`config.mk`:
```
export PLATFORM = asap7
export DESIGN_NAME = clahe_axis_out
export DESIGN_NICKNAME = d
export VERILOG_FILES = /design/src/rtl/clahe_pkg.sv /design/src/rtl/axis_fwft_fifo.sv /design/src/rtl/clahe_axis_out.sv
export SDC_FILE = /design/constraint.sdc
export NUM_CORES = 2
export LEC_CHECK = 0
export BUFFER_PORTS_ARGS = -buffer_cell BUFx3_ASAP7_75t_R
export CORE_UTILIZATION = 35
export CORNER = WC
export CTS_CLUSTER_SIZE = 8
export DETAILED_ROUTE_END_ITERATION = 10
export PLACE_DENSITY = 0.51
export SYNTH_ARGS = -nofsm -noshare
export SYNTH_HDL_FRONTEND = slang
export SYNTH_SLANG_ARGS = --single-unit
```
`constraint.sdc`:
```
# times in ps, capacitances in fF
create_clock -name clk -period 1180 [get_ports clk]
set_clock_uncertainty 20 [all_clocks]
set_input_delay 177 -clock clk [delete_from_list [all_inputs] [get_ports clk]]
set_output_delay 177 -clock clk [all_outputs]
set_load 1 [all_outputs]
```
`src/rtl/clahe_pkg.sv`:
```
// clahe_pkg: shared widths, tag bit positions and a width helper for the CLAHE output stage.
package clahe_pkg;
    localparam int PIX_W   = 24;
    localparam int TAG_W   = 2;
    localparam int TAG_SOF = 25;
    localparam int TAG_EOL = 24;

    // Ceiling log2, never below 1 so single-value counters still get a bit.
    function automatic int clog2(input int n);
        int r;
        r = 0;
        while ((1 << r) < n) r++;
        return (r < 1) ? 1 : r;
    endfunction
endpackage

```
`src/rtl/axis_fwft_fifo.sv`:
```
// axis_fwft_fifo: first-word-fall-through FIFO; head entry is visible on rd_data while not empty.
module axis_fwft_fifo
    import clahe_pkg::*;
#(
    parameter int DW    = 26,
    parameter int DEPTH = 64
) (
    input  logic                    clk,
    input  logic                    rst_n,
    input  logic                    wr_en,
    input  logic [DW-1:0]           wr_data,
    output logic                    full,
    input  logic                    rd_en,
    output logic [DW-1:0]           rd_data,
    output logic                    empty,
    output logic [clog2(DEPTH):0]   count
);
    localparam int AW = clog2(DEPTH);

    logic [DW-1:0] r_mem [DEPTH];
    logic [AW-1:0] r_wr_ptr;
    logic [AW-1:0] r_rd_ptr;
    logic [AW:0]   r_count;
    logic          w_wr;
    logic          w_rd;

    // A write while full is lost even when a read frees a slot in the same cycle.
    assign full    = r_count == (AW+1)'(DEPTH);
    assign empty   = r_count == '0;
    assign count   = r_count;
    assign w_wr    = wr_en && !full;
    assign w_rd    = rd_en && !empty;
    assign rd_data = r_mem[r_rd_ptr];

    always_ff @(posedge clk or negedge rst_n) begin
        if (!rst_n) begin
            r_wr_ptr <= '0;
            r_rd_ptr <= '0;
            r_count  <= '0;
        end else begin
            r_wr_ptr <= w_wr ? r_wr_ptr + AW'(1) : r_wr_ptr;
            r_rd_ptr <= w_rd ? r_rd_ptr + AW'(1) : r_rd_ptr;
            r_count  <= r_count + (AW+1)'(w_wr) - (AW+1)'(w_rd);
        end
    end

    always_ff @(posedge clk) begin
        if (w_wr) r_mem[r_wr_ptr] <= wr_data;
    end
endmodule

```
`src/rtl/clahe_axis_out.sv`:
```
// clahe_axis_out: tags CLAHE pixels with sof/eol, buffers them and drives an AXI4-Stream video master.
// Optional CLAHE_AXIS_OUT_FRAME_CNT_EN adds frame_cnt and drop_cnt outputs.
module clahe_axis_out
    import clahe_pkg::*;
#(
    parameter int WIDTH      = 1920,
    parameter int HEIGHT     = 1080,
    parameter int FIFO_DEPTH = 64
) (
    input  logic               clk,
    input  logic               rst_n,
    input  logic               src_valid,
    input  logic [PIX_W-1:0]   src_data,
    output logic               m_axis_tvalid,
    input  logic               m_axis_tready,
    output logic [PIX_W-1:0]   m_axis_tdata,
    output logic               m_axis_tuser,
    output logic               m_axis_tlast,
    output logic               overflow,
    input  logic               clr_overflow,
    output logic               frame_done
`ifdef CLAHE_AXIS_OUT_FRAME_CNT_EN
    ,
    output logic [15:0]        frame_cnt,
    output logic [15:0]        drop_cnt
`endif
);
    localparam int CW = clog2(WIDTH);
    localparam int RW = clog2(HEIGHT);
    localparam int AW = clog2(FIFO_DEPTH);

    logic [CW-1:0]            r_col;
    logic [RW-1:0]            r_row;
    logic                     r_frame_done;
    logic                     r_overflow;
    logic                     w_last_col;
    logic                     w_last_row;
    logic                     w_full;
    logic                     w_empty;
    logic                     w_drop;
    logic [AW:0]              w_count;
    logic [PIX_W+TAG_W-1:0]   w_wr_data;
    logic [PIX_W+TAG_W-1:0]   w_rd_data;

    assign w_last_col = r_col == CW'(WIDTH - 1);
    assign w_last_row = r_row == RW'(HEIGHT - 1);
    assign w_drop     = src_valid && w_full;
    assign w_wr_data  = {r_col == '0 && r_row == '0, w_last_col, src_data};

    // Position advances on dropped pixels too, so tags stay frame-aligned.
    always_ff @(posedge clk or negedge rst_n) begin
        if (!rst_n) begin
            r_col        <= '0;
            r_row        <= '0;
            r_frame_done <= 1'b0;
            r_overflow   <= 1'b0;
        end else begin
            if (src_valid) begin
                r_col <= w_last_col ? '0 : r_col + CW'(1);
                if (w_last_col) r_row <= w_last_row ? '0 : r_row + RW'(1);
            end
            r_frame_done <= src_valid && w_last_col && w_last_row;
            r_overflow   <= w_drop || (r_overflow && !clr_overflow);
        end
    end

    axis_fwft_fifo #(
        .DW    (PIX_W + TAG_W),
        .DEPTH (FIFO_DEPTH)
    ) u_fifo (
        .clk     (clk),
        .rst_n   (rst_n),
        .wr_en   (src_valid),
        .wr_data (w_wr_data),
        .full    (w_full),
        .rd_en   (m_axis_tready && !w_empty),
        .rd_data (w_rd_data),
        .empty   (w_empty),
        .count   (w_count)
    );

    // Payload is forced to zero while idle so nothing uninitialised leaves the block.
    assign m_axis_tvalid = w_count != '0;
    assign m_axis_tdata  = m_axis_tvalid ? w_rd_data[PIX_W-1:0] : '0;
    assign m_axis_tuser  = m_axis_tvalid && w_rd_data[TAG_SOF];
    assign m_axis_tlast  = m_axis_tvalid && w_rd_data[TAG_EOL];
    assign overflow      = r_overflow;
    assign frame_done    = r_frame_done;

`ifdef CLAHE_AXIS_OUT_FRAME_CNT_EN
    logic [15:0] r_frame_cnt;
    logic [15:0] r_drop_cnt;

    always_ff @(posedge clk or negedge rst_n) begin
        if (!rst_n) begin
            r_frame_cnt <= '0;
            r_drop_cnt  <= '0;
        end else begin
            r_frame_cnt <= r_frame_done ? r_frame_cnt + 16'd1 : r_frame_cnt;
            r_drop_cnt  <= clr_overflow ? {15'd0, w_drop} :
                           (w_drop && r_drop_cnt != 16'hFFFF) ? r_drop_cnt + 16'd1 : r_drop_cnt;
        end
    end

    assign frame_cnt = r_frame_cnt;
    assign drop_cnt  = r_drop_cnt;
`endif
endmodule

```
# After elaboration in Yosys (flattened, before gate mapping)
# Memories as Yosys holds them, arrays and structs flattened.
# Index checks and enable logic that the tools add are counted.
[word_totals]
mem_count = 1
mem_bits_rw = 1664
register_bits = 43
input_bits = 29
word_cells = 41
[mem_list]
columns = ["name", "depth", "word_bits", "rd", "rd_ports_with_merged_regs", "write_ports", "line_no", "text"]
rows = [
  ["u_fifo.r_mem", 64, 26, 1, 0, 1, "axis_fwft_fifo.sv:20", "logic [DW-1:0] r_mem [DEPTH];"],
]
[classes]
add_sub_neg = 6
mux = 5
eq_ne = 3
reduce_logical = 19
[ops]
columns = ["operator", "count"]
rows = [
  ["24-bit 2-to-1 mux", 1],
  ["11-bit by 1-bit adder with 11-bit output, second input constant", 2],
  ["11-bit == test, second input constant", 2],
  ["11-bit zero test", 2],
  ["11-bit 2-to-1 mux", 2],
  ["6-bit by 1-bit adder with 6-bit output, second input constant", 2],
  ["1-bit logical AND", 10],
  ["7-bit by 1-bit adder with 7-bit output", 1],
  ["7-bit == test, second input constant", 1],
  ["7-bit zero test", 1],
  ["7-bit nonzero test", 1],
  ["7-bit by 1-bit subtractor with 7-bit output", 1],
  ["1-bit zero test", 3],
  ["1-bit 2-to-1 mux", 2],
  ["2-bit AND reduction", 1],
  ["1-bit logical OR", 1],
]

# Longest topological paths before layout
[depth]
word_depth = 5
depth_mapped = 11
depth_no_buf = 9

# Hierarchy
# Synthesis repeated with hierarchy kept, for this count alone.
[hier_totals]
hier_cells = 8908
area_unflattened_um2 = 1165.584
[modules_own_cells]
columns = ["mod", "cells_per_inst", "n_inst", "area_each_um2", "seq_area_each_um2"]
rows = [
  ["axis_fwft_fifo", 8747, 1, 1142.693, 492.425],
  ["clahe_axis_out", 161, 1, 22.891, 9.098],
]

# Worst setup path after synthesis
# No wires, ideal clock.
[synth_timing]
path_kind = "input to register"
from = "input src_valid"
to = "register r_row[9]"
setup_slack_ps = 450.2
path_stages = 9
required_time_ps = 1125.7
arrival_ps = 675.5
cell_sequence = "BUFx6f -> INVx3 -> OR5x1 -> BUFx3 -> OR3x1 -> OR4x1 -> OR5x1 -> OR3x1 -> XOR2x2"
[synth_via]
elab_chain_cells = 1
[synth_lines]
columns = ["element", "line_no", "text"]
rows = [
  ["start: declaration", "clahe_axis_out.sv:12", "input logic src_valid,"],
  ["2-bit AND reduction (no source line)", "n/a", ""],
  ["end signal: assignment", "clahe_axis_out.sv:60", "if (w_last_col) r_row <= w_last_row ? '0 : r_row + RW'(1);"],
  ["end: declaration", "clahe_axis_out.sv:33", "logic [RW-1:0] r_row;"],
]
# No other way between the ends.
# A chain may end at the register's enable or synchronous reset.

# Worst setup path in the final report
[layout_timing]
from = "register u_fifo.r_rd_ptr[0]"
to = "output m_axis_tdata[6]"
[layout_via]
elab_chain_cells = 2
[layout_lines]
columns = ["element", "line_no", "text"]
rows = [
  ["start: declaration", "axis_fwft_fifo.sv:22", "logic [AW-1:0] r_rd_ptr;"],
  ["start signal: assignment", "axis_fwft_fifo.sv:42", "r_rd_ptr <= w_rd ? r_rd_ptr + AW'(1) : r_rd_ptr;"],
  ["memory 64 x 26 bit", "n/a", ""],
  ["24-bit 2-to-1 mux", "clahe_axis_out.sv:84", "assign m_axis_tdata = m_axis_tvalid ? w_rd_data[PIX_W-1:0] : '0;"],
  ["end: declaration", "clahe_axis_out.sv:16", "output logic [PIX_W-1:0] m_axis_tdata,"],
]
# No other way between the ends.

==> summary.md <==
| Metric | Value |
|---|---|
| Multi-input gate area | `544 um^2` |
| ANT cells | `0` |
| All-Layer GR Usage | `between 10% and 20%` |
| Unrepaired setup endpoints after global routing | `false` |
| Clock slew at reported path FFs | `between 15 and 20 ps` |
| Critical path's slowest cell | `DFFASRHQNx1` |
| WL/cell | `approximately 3.5 um` |
| Largest net degree at the start of global routing | `100` |
| Share of flip-flops with an asynchronous set or reset | `~2.5%` |
| Die ar. | `around 3400 um^2` |
| Power Dens Cells | `approximately 6400 nW/um^2` |
| Setup Viol. Count Final | `0` |
| Nature of the critical path endpoint | `primary output` |
| Synth Cell Area | `1110 um^2` |
| Via count | `75600` |
| Seq/Total Area, Yosys | `~45%` |
| Num CTS Buffers | `between 200 and 250` |
| Status | `complete, no violations` |
| P&R area growth vs syn | `8.08%` |
| Residual DRC | `0` |
| Synthesized area per cell | `0.131 um^2` |
| Core area | `approximately 3200 um^2` |
| YS warnings | `1` |
| Starting Density | `35.1%` |
| Gr ovfl total | `0` |
| Cells after Synth | `8478` |
| Root Driver | `BUFx16f` |
| CP max FO | `62` |
| Synth unique cells | `36` |
| Skew-Pair Late Insertion Delay | `177 ps` |
| Peak VDD IR | `2.53 mV` |
| H-tree levels | `4` |
| Clock buffer depth | `4` |
| Period utilisation layout | `between 90% and 100%` |
| Final setup TNS | `0 ps` |
| # IOs | `58` |
| Hold crit path type | `primary input to async pin` |
| Max-capacitance violation count | `0` |
| Share of cells above drive strength 1 | `a little under a quarter` |
| Global-route wire length before repair | `43100 um` |
| P_leak | `15000 nW` |
| First-pass DRT Iterations | `6` |
| Fin. max-slew vios | `0` |
| CTS tree | `built` |
| #FFs+latches synth | `roughly 1700` |
| Finished Layout Cells | `just under 9000` |
| DR vias/cell | `~8.6` |
| Largest delay contributor family on the critical path | `buffers and inverters` |
| Post-DRT Antenna Nets | `0` |
| Max Clock Freq | `879 MHz` |
| Most used DFF post-synth | `DFFHQNx1` |
| Placer Congestion | `0.561` |
| CP Class | `flop to primary output` |
| Fin crit period | `around 1100 ps` |
| Min Hold Slack | `around 31 ps` |
| CP required | `between 900 and 1000 ps` |
| Worst path cell trace | `BUFx6f -> BUFx6f -> BUFx2 -> OR2x2 -> OA211x2 -> AO21x1 -> AO221x1 -> OA211x2 -> NOR2x1 -> AO22x1 -> BUFx3` |
| Die H | `between 50 and 60 um` |
| CP Launch Type | `flop` |
| Worst-Margin Slew | `roughly 310 ps` |
| Vias in the first global route | `approximately 66000` |
| Worst Path Arrival | `~940 ps` |
| Slew headroom | `2.67%` |
| CTS Sinks | `between 1500 and 2000` |
| DR iter-0 viols | `about 1700` |
| Dpl hpwl | `between 15000 and 20000 um` |
| Std cell rows | `between 200 and 250` |
| Worst path bufs/invs | `4` |
| Register area | `~500 um^2` |
| # nets final | `around 8200` |
| Placed Cells incl. Taps | `8566` |
| Final Hold Fails | `0` |
| Fill cell count | `between 10000 and 15000` |
| IO buf count | `between 50 and 60` |
| Die Wd | `approximately 60 um` |
| Detailed Route WL | `between 30000 and 40000 um` |
| CP max stage delay | `between 100 and 150 ps` |
-- kinds of logic (layout without fill, tap and decap cells) --
family / after synthesis / after routing / synth area share, %
compound gates: 2971 / 2971 / 25.9
simple gates: 2848 / 2848 / 22.6
flops: 1707 / 1707 / 45.2
buf+inv: 918 / 602 / 5.83
xor+xnor: 32 / 32 / 0.462
fa+ha+maj: 1 / 1 / 0.0184
other cells: 1 / 43 / 0.00394
-- synth_stat cells (3+ instances only) --
| cell type | n | area share (%) |
|---|---|---|
| XNOR2x2 | 20 | 0.29 |
| AO21x1 | 2107 | 17 |
| AOI21x1 | 5 | 0.053 |
| NAND2x1 | 356 | 2.8 |
| INVx1 | 80 | 0.32 |
| AO221x1 | 74 | 0.97 |
| BUFx2 | 835 | 5.5 |
| OR4x1 | 66 | 0.61 |
| OR5x1 | 5 | 0.053 |
| AO22x1 | 193 | 2.3 |
| OR2x2 | 179 | 1.4 |
| NOR2x1 | 1469 | 12 |
| NAND3x1 | 5 | 0.072 |
| OA211x2 | 263 | 2.8 |
| AO32x1 | 5 | 0.053 |
| AND4x1 | 9 | 0.083 |
| AND3x1 | 47 | 0.37 |
| OAI21x1 | 18 | 0.19 |
| DFFASRHQNx1 | 43 | 1.5 |
| DFFHQNx1 | 1664 | 44 |
| XOR2x2 | 12 | 0.17 |
| OA33x2 | 17 | 0.22 |
| OA21x2 | 264 | 2.4 |
| AND5x1 | 4 | 0.042 |
| AO33x2 | 13 | 0.17 |
| OAI22x1 | 3 | 0.039 |
| AND2x2 | 646 | 5.1 |
| OA22x2 | 7 | 0.092 |
| OR3x1 | 62 | 0.49 |
-- worst paths after layout --
check                                          startpoint                        endpoint  slack (ps)  cells after the start
setup reg to reg                u_fifo.count[1]$_DFF_PN0_  u_fifo.r_mem[33][23]$_DFFE_PP_         298                      8
min in group clk                             clr_overflow              overflow$_DFF_PN0_          42                      4
hold / removal                                      rst_n            r_row[2]$_DFFE_PN0P_          31                      3
setup / recovery           u_fifo.r_rd_ptr[0]$_DFFE_PN0P_                 m_axis_tdata[6]          42                     11
max in group asynchronous                           rst_n  u_fifo.r_wr_ptr[2]$_DFFE_PN0P_         964                      4
hold reg to reg                        overflow$_DFF_PN0_              overflow$_DFF_PN0_          66                      1
-- metrics by stage --
stage	worst slack (ps)	area (um^2)	utilization [%]	total power, mW
6_report	42.1	1200	38.0	7.62
3_3_place_gp	241	1090	34.6	5.45
5_1_grt	17.8	1200	38.0	7.85
4_1_cts	23.5	1200	38.0	7.64
2_1_floorplan	450	1110	-	4.99
3_5_place_dp	234	1090	34.6	5.46
-- metal layers --
layer / vias up / GRT usage [%] / wire length (um)
M7: - / 0 / 0
M6: 0 / 0 / 9
M5: 6 / 1.51 / 573
M4: 469 / 2.44 / 2490
M3: 3749 / 20.7 / 14300
M2: 43500 / 26.0 / 13300
M1: 27900 / - / -
-- layout make-up --
type	count	share of cell area [%]
Multi-Input combinational cell	5852	45.3
Sequential cell	1707	41.8
Clock buffer	257	8.81
Timing Repair Buffer	262	2.05
Tap cell	626	1.52
Inverter	81	0.306
Tie cell	43	0.157
Clock inverter	2	0.0243
-- where the power goes --
group          internal, mW  total (mW)  switching, mW
clock network          1.60        2.18          0.581
registers              2.38        2.76          0.371
logic                  1.45        2.68           1.23
total                  5.43        7.62           2.18
-- registers in the layout, summed over array words and instances, names as in the netlist --
name             count
u_fifo.r_wr_ptr      6
u_fifo.r_mem      1664
u_fifo.count         7
r_col               11
frame_done           1
u_fifo.r_rd_ptr      6
r_row               11
overflow             1
-- tightest hold or removal path, stage by stage --
cell,delay (ps)
BUFx2,19
BUFx2,23
BUFx3,38
-- placed cells by master, fill, tap and decap left out, types with 2 or more instances in the layout --
cell,netlist,layout
AO21x1,2107,2107
DFFHQNx1,1664,1664
NOR2x1,1469,1469
AND2x2,646,645
NAND2x1,356,356
OA21x2,264,264
OA211x2,263,263
BUFx24,0,227
AO22x1,193,193
OR2x2,179,179
BUFx3,1,104
BUFx2,835,97
INVx1,80,76
AO221x1,74,74
OR4x1,66,66
OR3x1,62,62
BUFx5,0,49
AND3x1,47,47
DFFASRHQNx1,43,43
TIEHIx1,1,43
BUFx6f,1,25
XNOR2x2,20,20
OAI21x1,18,18
OA33x2,17,17
BUFx16f,0,17
AO33x2,13,13
XOR2x2,12,12
AND4x1,9,9
OA22x2,7,7
NAND3x1,5,5
AO32x1,5,5
AOI21x1,5,5
OR5x1,5,5
AND5x1,4,4
OAI22x1,3,3
INVx2,0,2
INVx3,1,2
INVx8,0,2
-- what timing repair did --
item | in CTS | in global routing
endpoints found under the setup margin | 0 | 1
setup buffers | 0 | 0
hold buffers | 5 | 0
resized for setup | 0 | 1
hold endpoints to repair | 24 | 0
No activity file was read; power rests on OpenSTA's default activity.
